## config.mk

```make
export PLATFORM = asap7
export DESIGN_NAME = dram_fetch_ctrl_flat
export DESIGN_NICKNAME = d
export VERILOG_FILES = /design/src/rtl/dram_if_pkg.sv /design/src/rtl/dram_fetch_ctrl_if.sv /design/src/rtl/fetch_fifo.sv /design/src/rtl/dram_fetch_ctrl.sv /design/src/flat_wrapper.sv
export SDC_FILE = /design/constraint.sdc
export NUM_CORES = 1
export LEC_CHECK = 0
export BUFFER_PORTS_ARGS = -buffer_cell BUFx2_ASAP7_75t_R
export CORE_MARGIN = 2.5
export CORE_UTILIZATION = 25
export CORNER = WC
export CTS_CLUSTER_DIAMETER = 40
export CTS_CLUSTER_SIZE = 20
export DETAILED_ROUTE_END_ITERATION = 7
export PLACE_DENSITY_LB_ADDON = 0.2
export REMOVE_ABC_BUFFERS = 1
export SLEW_MARGIN = 20
export SYNTH_ARGS = -nofsm -noshare
export SYNTH_HDL_FRONTEND = slang
export SYNTH_SLANG_ARGS = --single-unit
```

## constraint.sdc

```tcl
# times in ps, capacitances in fF
create_clock -name clk -period 820 [get_ports clk]
set_input_delay 82 -clock clk [delete_from_list [all_inputs] [get_ports clk]]
set_output_delay 82 -clock clk [all_outputs]
set_load 2 [all_outputs]
```

## src/rtl/dram_if_pkg.sv

```systemverilog
// Shared definitions for the DRAM row-fetch path: bus widths and the fetch FSM states.
package dram_if_pkg;
   localparam int ADDR_W        = 19;
   localparam int BYTES_PER_ROW = 49;
   localparam int DATA_W        = BYTES_PER_ROW * 8;

   typedef enum logic [1:0] {
      ST_IDLE  = 2'd0,
      ST_ISSUE = 2'd1,
      ST_DRAIN = 2'd2,
      ST_DONE  = 2'd3
   } fetch_state_e;
endpackage

```

## src/rtl/dram_fetch_ctrl_if.sv

```systemverilog
// DRAM read port plus the downstream row stream, bundled for the fetch controller.
interface dram_fetch_ctrl_if;
   import dram_if_pkg::*;

   logic              dram_ren;
   logic [ADDR_W-1:0] dram_raddr;
   logic [DATA_W-1:0] dram_rdata;
   logic              out_valid;
   logic [DATA_W-1:0] out_data;
   logic              out_last;
   logic              out_ready;

   // Controller side: drives reads and the stream
   modport master (
      output dram_ren, dram_raddr,
      input  dram_rdata,
      output out_valid, out_data, out_last,
      input  out_ready
   );

   // DRAM / consumer side
   modport slave (
      input  dram_ren, dram_raddr,
      output dram_rdata,
      input  out_valid, out_data, out_last,
      output out_ready
   );
endinterface

```

## src/rtl/fetch_fifo.sv

```systemverilog
// Synchronous first-word-fall-through FIFO holding returned DRAM rows.
module fetch_fifo #(
   parameter int DEPTH = 4,
   parameter int WIDTH = 392
) (
   input  logic                   clk,
   input  logic                   rst_n,
   input  logic                   push,
   input  logic [WIDTH-1:0]       push_data,
   input  logic                   pop,
   output logic [WIDTH-1:0]       pop_data,
   output logic                   empty,
   output logic [$clog2(DEPTH):0] count
);
   localparam int AW = $clog2(DEPTH);
   localparam int CW = AW + 1;
   localparam logic [CW-1:0] FULL_CNT = CW'(DEPTH);

   logic [WIDTH-1:0] mem [DEPTH];
   logic [AW-1:0]    wr_ptr_q, wr_ptr_d;
   logic [AW-1:0]    rd_ptr_q, rd_ptr_d;
   logic [CW-1:0]    count_q, count_d;
   logic             do_push, do_pop;

   // Pop needs data; push needs room, where a same-cycle pop counts as room
   always_comb begin
      do_pop   = pop & (count_q != '0);
      do_push  = push & ((count_q != FULL_CNT) | do_pop);
      wr_ptr_d = wr_ptr_q + AW'(do_push);
      rd_ptr_d = rd_ptr_q + AW'(do_pop);
      count_d  = count_q + CW'(do_push) - CW'(do_pop);
   end

   // Pointer and occupancy registers
   always_ff @(posedge clk or negedge rst_n) begin
      if (!rst_n) begin
         wr_ptr_q <= '0;
         rd_ptr_q <= '0;
         count_q  <= '0;
      end else begin
         wr_ptr_q <= wr_ptr_d;
         rd_ptr_q <= rd_ptr_d;
         count_q  <= count_d;
      end
   end

   // Row storage; contents need no reset since occupancy gates visibility
   always_ff @(posedge clk) begin
      if (do_push) begin
         mem[wr_ptr_q] <= push_data;
      end
   end

   assign pop_data = mem[rd_ptr_q];
   assign empty    = (count_q == '0);
   assign count    = count_q;
endmodule

```

## src/rtl/dram_fetch_ctrl.sv

```systemverilog
// Strided DRAM row reader: issues credit-limited reads and streams returned rows in order.
module dram_fetch_ctrl
   import dram_if_pkg::*;
#(
   parameter int RD_LAT     = 1,
   parameter int FIFO_DEPTH = 4
) (
   input  logic              clk,
   input  logic              rst_n,
   input  logic              start,
   input  logic [ADDR_W-1:0] base_addr,
   input  logic [ADDR_W-1:0] stride,
   input  logic [ADDR_W-1:0] num_rows,
   output logic              busy,
   output logic              done,
   dram_fetch_ctrl_if.master bus
);
   localparam int CNT_W = $clog2(FIFO_DEPTH) + 1;
   localparam int OCC_W = $clog2(FIFO_DEPTH + RD_LAT + 1) + 1;

   fetch_state_e      state_q, state_d;
   logic [ADDR_W-1:0] addr_q, addr_d;
   logic [ADDR_W-1:0] stride_q, stride_d;
   logic [ADDR_W-1:0] rows_q, rows_d;
   logic [ADDR_W-1:0] issued_q, issued_d;
   logic [ADDR_W-1:0] deliv_q, deliv_d;
   logic [RD_LAT-1:0] lat_sr_q, lat_sr_d;

   logic              fifo_empty;
   logic [CNT_W-1:0]  fifo_count;
   logic [DATA_W-1:0] fifo_data;
   logic [OCC_W-1:0]  occupancy;
   logic              credit_ok, ren, pop, push, is_last;

   fetch_fifo #(
      .DEPTH (FIFO_DEPTH),
      .WIDTH (DATA_W)
   ) u_fifo (
      .clk       (clk),
      .rst_n     (rst_n),
      .push      (push),
      .push_data (bus.dram_rdata),
      .pop       (pop),
      .pop_data  (fifo_data),
      .empty     (fifo_empty),
      .count     (fifo_count)
   );

   assign push          = lat_sr_q[RD_LAT-1];
   assign pop           = !fifo_empty && bus.out_ready;
   assign is_last       = !fifo_empty && (deliv_q == rows_q - ADDR_W'(1));
   assign bus.out_valid = !fifo_empty;
   assign bus.out_data  = fifo_data;
   assign bus.out_last  = is_last;
   assign bus.dram_ren  = ren;
   assign bus.dram_raddr = addr_q;
   assign busy          = (state_q != ST_IDLE);
   assign done          = (state_q == ST_DONE);

   // Credit check: rows committed (in flight + buffered) less the row leaving this cycle
   always_comb begin
      occupancy = OCC_W'(fifo_count) - OCC_W'(pop);
      for (int i = 0; i < RD_LAT; i++) begin
         occupancy = occupancy + OCC_W'(lat_sr_q[i]);
      end
      credit_ok = (occupancy < OCC_W'(FIFO_DEPTH));
      ren       = (state_q == ST_ISSUE) && (issued_q != rows_q) && credit_ok;
      lat_sr_d  = RD_LAT'({lat_sr_q, ren});
   end

   // Next-state, parameter capture, address accumulator and issue/handshake counters
   always_comb begin
      state_d  = state_q;
      addr_d   = addr_q;
      stride_d = stride_q;
      rows_d   = rows_q;
      issued_d = issued_q;
      deliv_d  = deliv_q;
      unique case (state_q)
         ST_IDLE: begin
            if (start) begin
               addr_d   = base_addr;
               stride_d = stride;
               rows_d   = num_rows;
               issued_d = '0;
               deliv_d  = '0;
               state_d  = (num_rows == '0) ? ST_DONE : ST_ISSUE;
            end
         end
         ST_ISSUE: begin
            if (ren) begin
               addr_d   = addr_q + stride_q;
               issued_d = issued_q + ADDR_W'(1);
               // Leave on the final issue so the last return can never be missed
               if (issued_q + ADDR_W'(1) == rows_q) begin
                  state_d = ST_DRAIN;
               end
            end
         end
         ST_DRAIN: begin
            if (pop && is_last) begin
               state_d = ST_DONE;
            end
         end
         ST_DONE: begin
            state_d = ST_IDLE;
         end
         default: begin
            state_d = ST_IDLE;
         end
      endcase
      if (pop) begin
         deliv_d = deliv_q + ADDR_W'(1);
      end
   end

   // State registers; reset discards everything, including returns still in flight
   always_ff @(posedge clk or negedge rst_n) begin
      if (!rst_n) begin
         state_q  <= ST_IDLE;
         addr_q   <= '0;
         stride_q <= '0;
         rows_q   <= '0;
         issued_q <= '0;
         deliv_q  <= '0;
         lat_sr_q <= '0;
      end else begin
         state_q  <= state_d;
         addr_q   <= addr_d;
         stride_q <= stride_d;
         rows_q   <= rows_d;
         issued_q <= issued_d;
         deliv_q  <= deliv_d;
         lat_sr_q <= lat_sr_d;
      end
   end
endmodule

```

## src/flat_wrapper.sv

```systemverilog
// flat-port wrapper written by rule: the top's interface ports become plain ports
module dram_fetch_ctrl_flat import dram_if_pkg::*;
#(
   parameter int RD_LAT     = 1,
   parameter int FIFO_DEPTH = 4
)
  (clk, rst_n, start, base_addr, stride, num_rows, busy, done, bus_dram_ren, bus_dram_raddr, bus_dram_rdata, bus_out_valid, bus_out_data, bus_out_last, bus_out_ready);
  dram_fetch_ctrl_if bus_i ();
  input  logic clk;
  input  logic rst_n;
  input  logic start;
  input  logic [ADDR_W-1:0] base_addr;
  input  logic [ADDR_W-1:0] stride;
  input  logic [ADDR_W-1:0] num_rows;
  output logic busy;
  output logic done;
  output wire logic [$bits(bus_i.dram_ren)-1:0] bus_dram_ren;
  output wire logic [$bits(bus_i.dram_raddr)-1:0] bus_dram_raddr;
  input wire logic [$bits(bus_i.dram_rdata)-1:0] bus_dram_rdata;
  output wire logic [$bits(bus_i.out_valid)-1:0] bus_out_valid;
  output wire logic [$bits(bus_i.out_data)-1:0] bus_out_data;
  output wire logic [$bits(bus_i.out_last)-1:0] bus_out_last;
  input wire logic [$bits(bus_i.out_ready)-1:0] bus_out_ready;
  assign bus_dram_ren = bus_i.dram_ren;
  assign bus_dram_raddr = bus_i.dram_raddr;
  assign bus_i.dram_rdata = bus_dram_rdata;
  assign bus_out_valid = bus_i.out_valid;
  assign bus_out_data = bus_i.out_data;
  assign bus_out_last = bus_i.out_last;
  assign bus_i.out_ready = bus_out_ready;
  dram_fetch_ctrl #(.RD_LAT(RD_LAT), .FIFO_DEPTH(FIFO_DEPTH)) u_core (.clk(clk), .rst_n(rst_n), .start(start), .base_addr(base_addr), .stride(stride), .num_rows(num_rows), .busy(busy), .done(done), .bus(bus_i));
endmodule
```

## asap7_excerpts/config.mk

```make
# Excerpt of asap7/config.mk
# A value set with ?= is a default, which the design's own settings replace.
export DONT_USE_CELLS          = *x1p*_ASAP7* *xp*_ASAP7*
export DONT_USE_CELLS          += SDF* ICG*
export IO_PLACER_H             ?= M4
export IO_PLACER_V             ?= M5
export MIN_ROUTING_LAYER       ?= M2
export MIN_CLK_ROUTING_LAYER   ?= M4
export MAX_ROUTING_LAYER       ?= M7
```

## asap7_excerpts/tech.lef

```lef
# Excerpt of asap7/lef/asap7_tech_1x_201209.lef
LAYER M1
  TYPE ROUTING ;
  DIRECTION VERTICAL ;
  PITCH 0.036 ;
  WIDTH 0.018 ;
END M1
LAYER M2
  TYPE ROUTING ;
  DIRECTION HORIZONTAL ;
  WIDTH 0.018 ;
  PITCH 0.045 0.036 ;
END M2
LAYER M3
  TYPE ROUTING ;
  DIRECTION VERTICAL ;
  PITCH 0.036 ;
  WIDTH 0.018 ;
END M3
LAYER M4
  TYPE ROUTING ;
  DIRECTION HORIZONTAL ;
  PITCH 0.048 ;
  WIDTH 0.024 ;
END M4
LAYER M5
  TYPE ROUTING ;
  DIRECTION VERTICAL ;
  PITCH 0.048 ;
  WIDTH 0.024 ;
END M5
LAYER M6
  TYPE ROUTING ;
  DIRECTION HORIZONTAL ;
  PITCH 0.064 ;
  WIDTH 0.032 ;
END M6
LAYER M7
  TYPE ROUTING ;
  DIRECTION VERTICAL ;
  PITCH 0.064 ;
  WIDTH 0.032 ;
  TYPE ROUTING ;
  DIRECTION VERTICAL ;
END M7
# Excerpt of asap7/lef/asap7sc7p5t_28_R_1x_220121a.lef
SITE asap7sc7p5t
  CLASS CORE ;
  SIZE 0.054 BY 0.270 ;
END asap7sc7p5t
```

## asap7_excerpts/setRC.tcl

```tcl
# Excerpt of asap7/setRC.tcl
# Resistance in kohm and capacitance in fF, per um of wire. Final timing uses extracted values instead.
set_layer_rc -layer M2 -resistance 4.62311E-02 -capacitance 1.84542E-01
set_layer_rc -layer M3 -resistance 3.63251E-02 -capacitance 1.53955E-01
set_layer_rc -layer M4 -resistance 2.03083E-02 -capacitance 1.89434E-01
set_layer_rc -layer M5 -resistance 1.93005E-02 -capacitance 1.71593E-01
set_layer_rc -layer M6 -resistance 1.18619E-02 -capacitance 1.76146E-01
set_layer_rc -layer M7 -resistance 1.25311E-02 -capacitance 1.47030E-01
set_wire_rc -signal -resistance 3.23151E-02 -capacitance 1.73323E-01
set_wire_rc -clock -resistance 5.13971E-02 -capacitance 1.44549E-01
```

## asap7_excerpts/cells.lib

```liberty
/* An excerpt, not the whole library; the values are those that the flow read. Cells: for some kinds
   of gate, the type with the most instances after synthesis of run 1. Some cells of the worst setup
   path after synthesis of run 1 are included. Some of that path's arcs have their delay table, with
   only the index points near the path's slews and loads. Where several tables fit an arc's edges,
   the slowest sets its delay; tables that set no delay on this path are left out. Units and nominal
   conditions, the same in each file, are given once. Other cells, attributes and tables are
   omitted. */
/* asap7/lib/NLDM/asap7sc7p5t_AO_RVT_SS_nldm_211120.lib.gz */
library (asap7sc7p5t_AO_RVT_SS_nldm_211120) {
  delay_model : table_lookup;
  capacitive_load_unit (1,ff);
  leakage_power_unit : "1pW";
  time_unit : "1ps";
  voltage_unit : "1V";
  nom_temperature : 100;
  nom_voltage : 0.63;
  operating_conditions (PVT_0P63V_100C) {
    process : 1;
    temperature : 100;
    voltage : 0.63;
  }
  lu_table_template (delay_template_7x7_x1) {
    variable_1 : input_net_transition;
    variable_2 : total_output_net_capacitance;
  }
  cell (AO21x1_ASAP7_75t_R) {
    area : 0.08748;
    leakage_power () {
      value : 1595.57;
    }
    pin (Y) {
      direction : output;
      function : "(A1 * A2) + (B)";
      timing () {
        related_pin : "B";
        timing_sense : positive_unate;
        timing_type : combinational;
        when : "(!A1 * A2)";
        cell_rise (delay_template_7x7_x1) {
          index_1 ("10, 20, 40");
          index_2 ("1.44, 2.88");
          values ( \
            "26.4092, 35.837", \
            "29.9268, 39.3891", \
            "35.6699, 45.143" \
          );
        }
      }
    }
    pin (A1) {
      direction : input;
      capacitance : 0.514506;
    }
    pin (A2) {
      direction : input;
      capacitance : 0.528252;
    }
    pin (B) {
      direction : input;
      capacitance : 0.529141;
    }
  }
}
/* asap7/lib/NLDM/asap7sc7p5t_INVBUF_RVT_SS_nldm_220122.lib.gz */
library (asap7sc7p5t_INVBUF_RVT_SS_nldm_211120) {
  lu_table_template (delay_template_7x7_x1) {
    variable_1 : input_net_transition;
    variable_2 : total_output_net_capacitance;
  }
  cell (BUFx2_ASAP7_75t_R) {
    area : 0.0729;
    pin (Y) {
      direction : output;
      function : "A";
      timing () {
        related_pin : "A";
        timing_sense : positive_unate;
        timing_type : combinational;
        cell_rise (delay_template_7x7_x1) {
          index_1 ("20, 40");
          index_2 ("2.88, 5.76, 11.52");
          values ( \
            "35.1704, 44.8399, 63.53", \
            "41.9959, 51.6744, 70.2806" \
          );
        }
      }
    }
    pin (A) {
      direction : input;
      capacitance : 0.5065;
    }
  }
  cell (INVx1_ASAP7_75t_R) {
    area : 0.04374;
    leakage_power () {
      value : 707.158;
    }
    pin (Y) {
      direction : output;
      function : "!A";
    }
    pin (A) {
      direction : input;
      capacitance : 0.578766;
    }
  }
}
/* asap7/lib/NLDM/asap7sc7p5t_SEQ_RVT_SS_nldm_220123.lib */
library (asap7sc7p5t_SEQ_RVT_SS_nldm_220123) {
  lu_table_template (delay_template_7x7) {
    variable_1 : input_net_transition;
    variable_2 : total_output_net_capacitance;
  }
  cell (DFFASRHQNx1_ASAP7_75t_R) {
    area : 0.37908;
    pin (QN) {
      direction : output;
      function : "IQN";
      timing () {
        related_pin : "CLK";
        timing_sense : non_unate;
        timing_type : rising_edge;
        cell_fall (delay_template_7x7) {
          index_1 ("5, 10");
          index_2 ("1.44, 2.88, 5.76");
          values ( \
            "89.6984, 103.894, 124.444", \
            "91.5516, 105.75, 126.286" \
          );
        }
      }
    }
    pin (CLK) {
      direction : input;
      capacitance : 0.433982;
    }
    pin (D) {
      direction : input;
      capacitance : 0.527811;
    }
    pin (RESETN) {
      direction : input;
      capacitance : 0.704025;
    }
    pin (SETN) {
      direction : input;
      capacitance : 1.02641;
    }
    ff (IQN,IQNN) {
      clear : "!SETN";
      clocked_on : "CLK";
      next_state : "!D";
      preset : "!RESETN";
    }
  }
  cell (DFFHQNx1_ASAP7_75t_R) {
    area : 0.2916;
    leakage_power () {
      value : 3148.24;
    }
    pin (QN) {
      direction : output;
      function : "IQN";
    }
    pin (CLK) {
      direction : input;
      capacitance : 0.446638;
    }
    pin (D) {
      direction : input;
      capacitance : 0.524726;
    }
    ff (IQN,IQNN) {
      clocked_on : "CLK";
      next_state : "!D";
    }
  }
}
/* asap7/lib/NLDM/asap7sc7p5t_SIMPLE_RVT_SS_nldm_211120.lib.gz */
library (asap7sc7p5t_SIMPLE_RVT_SS_nldm_211120) {
  lu_table_template (delay_template_7x7_x1) {
    variable_1 : input_net_transition;
    variable_2 : total_output_net_capacitance;
  }
  cell (AND3x1_ASAP7_75t_R) {
    area : 0.08748;
    pin (Y) {
      direction : output;
      function : "(A * B * C)";
      timing () {
        related_pin : "C";
        timing_sense : positive_unate;
        timing_type : combinational;
        cell_fall (delay_template_7x7_x1) {
          index_1 ("20, 40, 80");
          index_2 ("2.88, 5.76");
          values ( \
            "39.0076, 53.1707", \
            "45.5834, 59.8117", \
            "55.0023, 69.3299" \
          );
        }
      }
    }
    pin (A) {
      direction : input;
      capacitance : 0.548668;
    }
    pin (B) {
      direction : input;
      capacitance : 0.511133;
    }
    pin (C) {
      direction : input;
      capacitance : 0.510343;
    }
  }
  cell (NAND2x1_ASAP7_75t_R) {
    area : 0.08748;
    pin (Y) {
      direction : output;
      function : "(!A) + (!B)";
      timing () {
        related_pin : "A";
        timing_sense : negative_unate;
        timing_type : combinational;
        cell_fall (delay_template_7x7_x1) {
          index_1 ("20, 40, 80");
          index_2 ("0.72, 1.44");
          values ( \
            "14.6827, 18.1063", \
            "18.3263, 22.4295", \
            "23.3257, 28.7459" \
          );
        }
      }
    }
    pin (A) {
      direction : input;
      capacitance : 0.924899;
    }
    pin (B) {
      direction : input;
      capacitance : 0.924444;
    }
  }
  cell (NOR2x1_ASAP7_75t_R) {
    area : 0.08748;
    leakage_power () {
      value : 1352.53;
    }
    pin (Y) {
      direction : output;
      function : "(!A * !B)";
    }
    pin (A) {
      direction : input;
      capacitance : 0.940205;
    }
    pin (B) {
      direction : input;
      capacitance : 0.955654;
    }
  }
  cell (XNOR2x2_ASAP7_75t_R) {
    area : 0.16038;
    pin (Y) {
      direction : output;
      function : "(A * B) + (!A * !B)";
      timing () {
        related_pin : "A";
        timing_sense : negative_unate;
        timing_type : combinational;
        when : "!B";
        cell_fall (delay_template_7x7_x1) {
          index_1 ("40, 80, 160");
          index_2 ("1.44, 2.88");
          values ( \
            "62.1239, 67.681", \
            "70.9354, 76.5282", \
            "83.8612, 89.4026" \
          );
        }
      }
    }
    pin (A) {
      direction : input;
      capacitance : 0.902191;
    }
    pin (B) {
      direction : input;
      capacitance : 0.858791;
    }
  }
}
```

# Cells and area after synthesis of run 1, for the excerpt's cell types

Cells by type:

| cell type        | number | total area (sq um) |
|---|---|---|
| AO21x1           | 2437   | 213.189 |
| NOR2x1           | 2009   | 175.747 |
| DFFHQNx1         | 1568   | 457.229 |
| INVx1            | 871    | 38.098 |
| BUFx2            | 664    | 48.406 |
| NAND2x1          | 421    | 36.829 |
| DFFASRHQNx1      | 105    | 39.803 |
| XNOR2x2          | 56     | 8.981 |
| AND3x1           | 49     | 4.287 |
| other types (35) | 713    | 83.762 |
| total            | 8893   | 1106.330 |

# Worst setup path after synthesis of run 1, arc by arc

OpenSTA, ideal clock, no wires.

Path type: flip-flop to flip-flop
Clock arrival at the launching flip-flop: 0.0 ps

Arcs:

| cell type   | timing arc | transitions  | input transition (ps) | load capacitance (fF) | arc delay (ps) |
|---|---|---|---|---|---|
| DFFASRHQNx1 | CLK -> QN  | rise -> fall | 0.0                   | 2.82                  | 101.4 |
| AND3x1      | C -> Y     | fall -> fall | 59.5                  | 3.04                  | 50.9 |
| NOR2x1      | B -> Y     | fall -> rise | 35.4                  | 4.86                  | 48.2 |
| AND2x2      | B -> Y     | rise -> rise | 76.7                  | 1.92                  | 49.5 |
| AO21x1      | B -> Y     | rise -> rise | 23.8                  | 1.78                  | 33.3 |
| NAND2x1     | B -> Y     | rise -> fall | 32.9                  | 1.84                  | 22.8 |
| FAx1        | B -> CON   | fall -> rise | 26.5                  | 0.90                  | 39.6 |
| XNOR2x2     | A -> Y     | rise -> fall | 60.7                  | 1.07                  | 65.3 |
| OR3x1       | A -> Y     | fall -> fall | 17.2                  | 0.53                  | 41.1 |
| AO21x1      | B -> Y     | fall -> fall | 17.4                  | 2.41                  | 44.3 |
| INVx1       | A -> Y     | fall -> rise | 31.3                  | 1.67                  | 25.4 |
| BUFx2       | A -> Y     | rise -> rise | 32.0                  | 7.87                  | 55.8 |
| NAND2x1     | A -> Y     | rise -> fall | 61.1                  | 1.01                  | 22.9 |
| OR3x1       | C -> Y     | fall -> fall | 21.1                  | 0.89                  | 47.8 |
| XOR2x2      | B -> Y     | fall -> rise | 21.7                  | 0.49                  | 49.9 |
| AND2x2      | B -> Y     | rise -> rise | 13.7                  | 0.53                  | 27.2 |

Data arrival time: 725.5 ps
Data required time: 786.1 ps
Path slack: 60.6 ps

==> impl_metrics.json, run 1 <==
{
  "yosys.area.top_type": "DFFHQNx1",
  "critPathArrivalTime_ps": 691,
  "worstMarginPinSlew_ps": 236,
  "drt-m2-wl_mm": 12.9,
  "r2r_slack_ps": 59,
  "hp-class": "in2reg",
  "vias": 82800,
  "synthTopCellsByArea": "DFFHQNx1 41%, AO21x1 19%, NOR2x1 16%",
  "ant_nets": 0,
  "std_cell_rows": 245,
  "yosysMostFrequentCell": "AO21x1",
  "clk_transition_reported_paths_ps": 24,
  "whs_endpoint": "u_core.u_fifo.mem[3][331]",
  "synth.distinct_cells": 44,
  "cts_buffers": 97,
  "port_buffers": 868,
  "min_period_ps": 773,
  "combPwrFrac_pct": 40.5,
  "grt_pass1_wl_mm": 45.3,
  "crit_type": "reg2out",
  "dp_slack_ps": 54.1,
  "p_int_mw": 3.93,
  "dr.pass1.iters": 4,
  "dieArea_sq_mm": 0.00512,
  "syn_to_final_growth_pct": 21.4,
  "die_y_um": 71.5,
  "dpl.hpwl_mm": 21.4,
  "rr_endpoint": "u_core.bus.dram_raddr[17]",
  "post-route-cell-area_sq_mm": 0.00134,
  "worst_hold_slack_ps": 22.7,
  "setup_tns_ps": 0,
  "crit_path_end_kind": "output port",
  "holdPathStages": 4,
  "cellPowerDensity_mw_per_mm2": 4400,
  "grt_usage_pct": 7.02,
  "rsz0062_at_grt": "false",
  "final-hold-violation-count": 0,
  "syn_area_per_cell_sq_um": 0.124,
  "clockBufferDepth": 4,
  "yosys_warnings": 1,
  "critPathMaxFanout": 6,
  "clock_power_share_pct": 26.8,
  "m3_length_mm": 14.3,
  "grt-ovfl-total": 0,
  "period_share_pct": 94.3,
  "ff2ff_path_depth": 14,
  "cts_sinks": 1673,
  "die_width_um": 71.5,
  "io_pins": 869,
  "p_seq_share_pct": 32.7,
  "fill_cells": 20300,
  "initial_core_util_pct": 25.2,
  "nets": 11700,
  "syn_area_sq_mm": 0.00111,
  "drtIter0Drc": 1820,
  "coreArea_sq_mm": 0.00440,
  "place_congestion": 0.554,
  "skew_ps": 13.2,
  "synth_cells": 8893,
  "root_buffer": "BUFx16f",
  "n_antenna_cell": 0,
  "swShare_pct": 33.3,
  "detail_route.drc_violations": 0,
  "ys_seq_area_share_pct": 44.9,
  "synth_flop_cell": "DFFHQNx1",
  "synth_top_cell_area_share_pct": 41.3,
  "placed_area_sq_mm": 0.00117,
  "drv_slew": 0,
  "power_switching_mw": 1.97,
  "max_freq_mhz": 1290,
  "grt_pass1_vias": 76100,
  "ys_async_sr_fraction_pct": 6.28,
  "relSlewSlack_pct": 26.1,
  "cap_violations": 0,
  "cts_max_level": 3,
  "final-setup-viol-count": 0,
  "peakVddDrop_mv": 2.37,
  "timing.final.ws_setup_ps": 46.7,
  "routed_via_density": 6.88,
  "grt_max_degree": 76,
  "required_ps": 738,
  "cts_tree": "built",
  "rr_startpoint": "u_core.u_fifo.count[0]",
  "hp-start": "bus_dram_rdata[331]",
  "critPathLaunchType": "flop",
  "ys_seq_elements": 1673,
  "wl_mm": 31.2,
  "synth_common_cells": "2437 x AO21x1, 2009 x NOR2x1, 1568 x DFFHQNx1",
  "drive_above_1_share_pct": 31.8,
  "wl_m4_mm": 2.80,
  "power.leakage_nw": 16200,
  "totalPowerFinal_mw": 5.91,
  "clock_latency_ps": 165,
  "status": "complete, no violations",
  "wl_per_cell_um": 2.59
}
## layer usage
layer / vias up / GRT usage (%) / share of wire [%]
M4: 624 / 2.38 / 9.0
M5: 2 / 1.52 / 3.6
M7: - / 0 / 0
M3: 3473 / 13.9 / 46
M6: 0 / 0 / 0
M2: 45300 / 16.3 / 41
M1: 33500 / - / -
## logic make-up after synthesis
family | count (synthesis) | synth area share (%)
buffers and inverters | 1543 | 7.92
AND/OR/NAND/NOR | 2633 | 21.0
flip-flops | 1673 | 44.9
AO/OA/AOI/OAI | 2937 | 24.6
adder cells (fa/ha/maj) | 22 | 0.281
other | 1 | 0.00395
XOR/XNOR | 84 | 1.22
## state kept, by name, summed over array words and instances (netlist names)
signal and count:
u_core.issued_q 19, u_core.bus.dram_raddr 19, u_core.u_fifo.count 3, u_core.u_fifo.wr_ptr_q 2, u_core.state_q 2, u_core.deliv_q 19
u_core.u_fifo.rd_ptr_q 2, u_core.rows_q 19, u_core.lat_sr_q 1, u_core.stride_q 19, u_core.u_fifo.mem 1568
## critical path, cell delays in order, from the launching register on
cell	delay, ps
DFFASRHQNx1	98
AND3x4	57
NOR2x1	20
AND2x2	40
AO21x1	36
NAND2x1	23
FAx1	37
XNOR2x2	66
OR3x1	43
AO21x2	48
INVx4	22
BUFx3	35
## stage by stage
stage / utilization, % / cells
after floorplan: - / 8325
after global placement: 26.6 / 10200
after detailed placement: 26.6 / 10200
after CTS: 30.5 / 12000
after global routing: 30.6 / 12000
final: 30.6 / 12000
## placed cells by master, fill, tap and decap left out, drive strengths merged, types with 36 or more instances in the layout
cell type and instances:
AND2 36, AND3 49, AO21 2437, BUF 2972
DFFASRHQN 105, DFFHQN 1568, INV 872, NAND2 422
NOR2 2009, OA211 414, OR3 38, TIEHI 105
XNOR2 56
## power groups by stage
stage	sequential (mW)	clock, mW	combinational [mW]
floorplan	2.04	0	0.986
global placement	2.00	0	2.34
detailed placement	1.99	0	2.35
CTS	1.93	1.62	2.46
global route	1.93	1.68	2.56
finish	1.93	1.59	2.39
## timing repair
| action | CTS | global route |
|---|---|---|
| pin swaps | 4 | 0 |
| setup buffers | 10 | 7 |
| endpoints found under the setup margin | 69 | 2 |
| hold buffers | 1737 | 0 |
| hold endpoints to repair | 1665 | 0 |
## final cells by class
class	count	area, sq um	area share [%]
inverter	871	38.2	2.84
sequential	1673	497	37.0
timing repair buffer	2862	217	16.1
multi-input combinational	5676	522	38.9
tap	737	21.5	1.60
clock inverter	1	0.117	0.00868
clock buffer	110	43.1	3.20
tie	105	4.59	0.342
## how the worst max path moves through the flow
stage / start / end / slack [ps] / depth (start not counted)
after CTS: u_core.rows_q[2] / bus_out_last / 0.2 / 7
after global routing: u_core.u_fifo.rd_ptr_q[0] / bus_out_data[164] / 3 / 5
after global placement: u_core.u_fifo.count[2] / u_core.state_q[0] / 44 / 13
after detailed placement: u_core.u_fifo.count[2] / u_core.state_q[0] / 54 / 13
final: u_core.u_fifo.count[0] / bus_dram_ren / 47 / 11
after floorplan: u_core.u_fifo.rd_ptr_q[1] / bus_out_data[0] / -8602 / 2
Power figures use the tool's default switching activity.
==> run 2: changes to the inputs <==
==> constraint.sdc (replaced) <==
# times in ps, capacitances in fF
create_clock -name clk -period 820 [get_ports clk]
set_input_delay 41 -clock clk [delete_from_list [all_inputs] [get_ports clk]]
set_output_delay 41 -clock clk [all_outputs]
set_load 2 [all_outputs]
==> run 2 against run 1 <==
  * Worst setup slack worse by 7.2 ps
  * Worst hold slack worse by 14 ps
  * Routed wire length rose by 1.0%
  * Clock power is essentially flat
  * Sequential power is essentially flat
  * Flip-flop and latch count unchanged
  * Register-to-register slack about the same
  * Via count increased by 3.5%
  * Non-clock buffer count is 683 higher
  * Largest power group unchanged
==> impl_metrics.json, run 2 (synthesized netlist as in run 1, its figures left out) <==
{
  "status": "complete, no violations",
  "cts_max_level": 3,
  "totalPowerFinal_mw": 5.96,
  "n_antenna_cell": 0,
  "grt_pass1_vias": 77800,
  "vias": 85700,
  "cts_sinks": 1673,
  "cts_tree": "built",
  "critPathMaxFanout": 12,
  "min_period_ps": 780,
  "dp_slack_ps": 39.8,
  "critPathArrivalTime_ps": 739,
  "top_register": "u_core.u_fifo.mem",
  "dr.pass1.iters": 4,
  "cap_violations": 0,
  "final_common_cell": "BUFx2",
  "skew_ps": 15.0,
  "setup_tns_ps": 0,
  "largest_reg_flops": 1568,
  "relSlewSlack_pct": 15.1,
  "crit_type": "reg2out",
  "grt_max_degree": 85,
  "io_pins": 869,
  "critPathLaunchType": "flop",
  "fill_cells": 20300,
  "clockBufferDepth": 4,
  "wl_per_cell_um": 2.48,
  "r2r_slack_ps": 58,
  "detail_route.drc_violations": 0,
  "std_cell_rows": 245,
  "grt-ovfl-total": 0,
  "cellPowerDensity_mw_per_mm2": 4270,
  "rsz0062_at_grt": "false",
  "layout_common_cells": "3430 x BUFx2, 2436 x AO21x1, 2009 x NOR2x1",
  "nets": 12400,
  "period_share_pct": 95.2,
  "ant_nets": 0,
  "drive_above_1_share_pct": 35.7,
  "max_freq_mhz": 1280,
  "use_m4_pct": 2.55,
  "grt.busiest_layer": "M2",
  "wl_mm": 31.5,
  "die_y_um": 71.5,
  "grt_usage_pct": 7.05,
  "place_congestion": 0.555,
  "clk_transition_reported_paths_ps": 23,
  "drtIter0Drc": 1725,
  "port_buffers": 868,
  "syn_to_final_growth_pct": 26.0,
  "drv_slew": 0,
  "root_buffer": "BUFx16f",
  "routed_via_density": 6.74,
  "clock_latency_ps": 167,
  "crit_path_end_kind": "output port",
  "final-hold-violation-count": 0,
  "dieArea_sq_mm": 0.00512,
  "peakVddDrop_mv": 2.63,
  "worstMarginPinSlew_ps": 272,
  "grt_pass1_wl_mm": 45.8,
  "timing.final.ws_setup_ps": 39.5,
  "use_m2_pct": 16.2,
  "initial_core_util_pct": 25.2,
  "worst_hold_slack_ps": 9.04,
  "coreArea_sq_mm": 0.00440,
  "final-setup-viol-count": 0,
  "dpl.hpwl_mm": 21.3,
  "use_m3_pct": 13.9,
  "hp-class": "in2reg",
  "required_ps": 779,
  "cts_buffers": 97,
  "die_width_um": 71.5,
  "power.leakage_nw": 16900
}
-- run 2: final timing paths --
| kind | start | endpoint | cells after the start |
|---|---|---|---|
| max | u_core.u_fifo.count[2] | bus_dram_ren | 11 |
| min | bus_dram_rdata[11] | u_core.u_fifo.mem[0][11] | 5 |
| max reg2reg | u_core.u_fifo.count[0] | u_core.bus.dram_raddr[13] | 14 |
| min reg2reg | u_core.bus.dram_raddr[1] | u_core.bus.dram_raddr[1] | 1 |
| max in group asynchronous | rst_n | u_core.rows_q[15] | 9 |
| min in group asynchronous | rst_n | u_core.stride_q[11] | 7 |
-- run 2: metrics by stage --
step	utilization (%)	instance area [sq um]	std cells
3_3_place_gp	26.5	1170	10100
3_5_place_dp	26.6	1170	10100
5_1_grt	31.7	1390	12700
2_1_floorplan	-	1060	8325
4_1_cts	30.9	1360	12300
6_report	31.7	1390	12700
-- run 2: worst max-delay path, stage by stage (launching register included) --
cell	delay, ps
DFFASRHQNx1	99
AND3x2	47
NOR2x1	20
AND2x2	38
AO21x1	36
NAND2x1	25
FAx1	42
XNOR2x2	67
OR3x1	44
AO21x2	63
INVx5	38
BUFx2	47
-- run 2: cell type report --
class | count | area [sq um] | area share, %
multi-input cells | 5676 | 522 | 37.5
well taps | 737 | 21.5 | 1.54
flip-flops and latches | 1673 | 497 | 35.7
tie cells | 105 | 4.59 | 0.330
inverters | 871 | 38.2 | 2.74
clock inverters | 2 | 0.262 | 0.0188
clock buffers | 108 | 42.9 | 3.08
repair buffers | 3545 | 267 | 19.2
-- run 2: where the power goes --
part | switching, mW | leakage [nW] | internal, mW | total, mW
Combinational | 1.29 | 10500 | 1.13 | 2.43
Sequential | 0.0336 | 5450 | 1.89 | 1.93
Clock | 0.656 | 968 | 0.934 | 1.59
-- run 2: timing repair --
item | 4_1_cts | 5_1_grt
endpoints found under the setup margin | 10 | 5
endpoints found under the hold margin | 1701 | 351
setup buffers | 1 | 0
hold buffers | 2051 | 402
pin swaps | 1 | 0
resized for setup | 6 | 3
-- run 2: layer usage --
layer | vias up | wire (um)
M7 | - | 0
M5 | 0 | 1030
M1 | 34800 | -
M4 | 653 | 2940
M3 | 3570 | 14600
M2 | 46700 | 12900
M6 | 0 | 0
==> run 3: changes to the inputs <==
--- a/config.mk
+++ b/config.mk
@@ -5,7 +5,7 @@
 export SDC_FILE = /design/constraint.sdc
 export NUM_CORES = 1
 export LEC_CHECK = 0
-export BUFFER_PORTS_ARGS = -buffer_cell BUFx2_ASAP7_75t_R
+export BUFFER_PORTS_ARGS = -buffer_cell BUFx4_ASAP7_75t_R
 export CORE_MARGIN = 2.5
 export CORE_UTILIZATION = 25
 export CORNER = WC
==> run 3 against run 2 <==
  * Global-route usage hardly changed
  * Combinational power is 8% higher
  * Register-to-register slack worse by 14 ps
  * Die area stayed put
  * Clock power hardly changed
  * Non-clock buffer count is 237 lower
  * Critical endpoint is now u_core.bus.dram_raddr[5]
  * Largest cell class unchanged
  * Largest power group unchanged
==> impl_metrics.json, run 3 (synthesized netlist as in run 1, its figures left out) <==
{
  "totalPowerFinal_mw": 6.15,
  "period_share_pct": 94.6,
  "peakVddDrop_mv": 1.83,
  "stdcell_count": 12500,
  "grt-ovfl-total": 0,
  "detail_route.drc_violations": 0,
  "clk_transition_reported_paths_ps": 26,
  "cap_violations": 0,
  "io_pins": 869,
  "final-hold-violation-count": 0,
  "worstMarginPinSlew_ps": 250,
  "m3_length_mm": 14.5,
  "die_width_um": 71.5,
  "largest_reg_flops": 1568,
  "status": "complete, no violations",
  "crit_path_end_kind": "flop",
  "port_buffers": 868,
  "final_common_cell": "AO21x1",
  "skew_ps": 15.6,
  "nets": 12200,
  "critPathMaxFanout": 15,
  "drtIter0Drc": 1631,
  "cts_sinks": 1673,
  "cts_buffers": 97,
  "max_freq_mhz": 1290,
  "cts_tree": "built",
  "cts_max_level": 3,
  "crit_type": "reg2reg",
  "clock_latency_ps": 168,
  "placed_area_sq_mm": 0.00119,
  "n_antenna_cell": 0,
  "drv_slew": 0,
  "layout_common_cells": "2436 x AO21x1, 2325 x BUFx2, 2009 x NOR2x1",
  "final-setup-viol-count": 0,
  "place_congestion": 0.555,
  "grt_pass1_vias": 78100,
  "cellPowerDensity_mw_per_mm2": 4390,
  "wl_mm": 31.4,
  "syn_to_final_growth_pct": 26.6,
  "routed_via_density": 6.83,
  "vias": 85200,
  "dpl.hpwl_mm": 21.3,
  "grt_usage_pct": 7.07,
  "drive_above_1_share_pct": 34.4,
  "dp.cells": 10100,
  "ant_nets": 0,
  "worst_hold_slack_ps": 11.3,
  "min_period_ps": 776,
  "top_register": "u_core.u_fifo.mem",
  "hp-class": "in2reg",
  "setup_tns_ps": 0,
  "post-route-cell-area_sq_mm": 0.00140,
  "required_ps": 956,
  "critPathArrivalTime_ps": 912,
  "die_y_um": 71.5,
  "dieArea_sq_mm": 0.00512,
  "grt_pass1_wl_mm": 46.0,
  "wl_m4_mm": 2.88,
  "std_cell_rows": 245,
  "power.leakage_nw": 17200,
  "critPathLaunchType": "flop",
  "rsz0062_at_grt": "false",
  "drt-m2-wl_mm": 13.1,
  "coreArea_sq_mm": 0.00440,
  "grt_max_degree": 80,
  "initial_core_util_pct": 25.2,
  "dr.pass1.iters": 4,
  "root_buffer": "BUFx16f",
  "relSlewSlack_pct": 21.9,
  "wl_per_cell_um": 2.52,
  "clockBufferDepth": 4
}
run 3: cell count changes in the layout (fill, tap and decap cells not counted), sizes merged:
cell / delta
INV: +1
BUF: -236
run 3: through the flow:
stage	setup WS, ps	utilization, %
global placement	31.2	27.1
finish	44.0	31.9
floorplan	-8561	-
detailed placement	33.1	27.1
global route	13.6	31.9
CTS	1.10	31.5
run 3: area by class of cell:
type,instances,area [sq um]
clock buffer,109,43.0
clock inverter,3,0.408
fill,20300,3000
inverter,871,38.2
multi-input combinational,5676,522
sequential,1673,497
tap,737,21.5
tie,105,4.59
timing repair buffer,3308,274
run 3: worst paths after layout:
path,endpoint,start,slack [ps],depth (start not counted)
min in group asynchronous,u_core.bus.dram_raddr[5],rst_n,32,7
max,u_core.bus.dram_raddr[5],u_core.u_fifo.count[0],44,15
max reg2reg,u_core.bus.dram_raddr[5],u_core.u_fifo.count[0],44,15
min reg2reg,u_core.bus.dram_raddr[1],u_core.bus.dram_raddr[1],85,1
max in group asynchronous,u_core.bus.dram_raddr[6],rst_n,660,9
min,u_core.bus.dram_raddr[13],base_addr[13],11,5
run 3: worst max-delay path, cell delays in order, from the launching register on:
cell	delay, ps
DFFASRHQNx1	95
BUFx2	46
AND2x2	35
AOI21x1	24
AO21x1	43
NAND2x1	25
FAx1	43
XNOR2x2	67
OR3x1	43
AO21x2	64
BUFx3	50
AND2x2	57
BUFx6f	48
AO21x1	40
AOI22x1	22
BUFx2	35
run 3: what timing repair did:
action | 4_1_cts | 5_1_grt
pin swaps | 1 | 0
endpoints found under the setup margin | 1 | 1
hold buffers | 2050 | 178
setup buffers | 1 | 3
endpoints found under the hold margin | 1744 | 148
run 3: power by group:
group / switching, mW / internal (mW) / total, mW
sequential: 0.0337 / 1.89 / 1.93
clock: 0.656 / 0.936 / 1.59
combinational: 1.29 / 1.32 / 2.62
run 3: per-layer routing:
metal	track usage, %	share of wire [%]
M2	16.6	42
M3	14.0	46
M4	2.44	9.2
M5	1.39	3.2
M6	0	0
M7	0	0
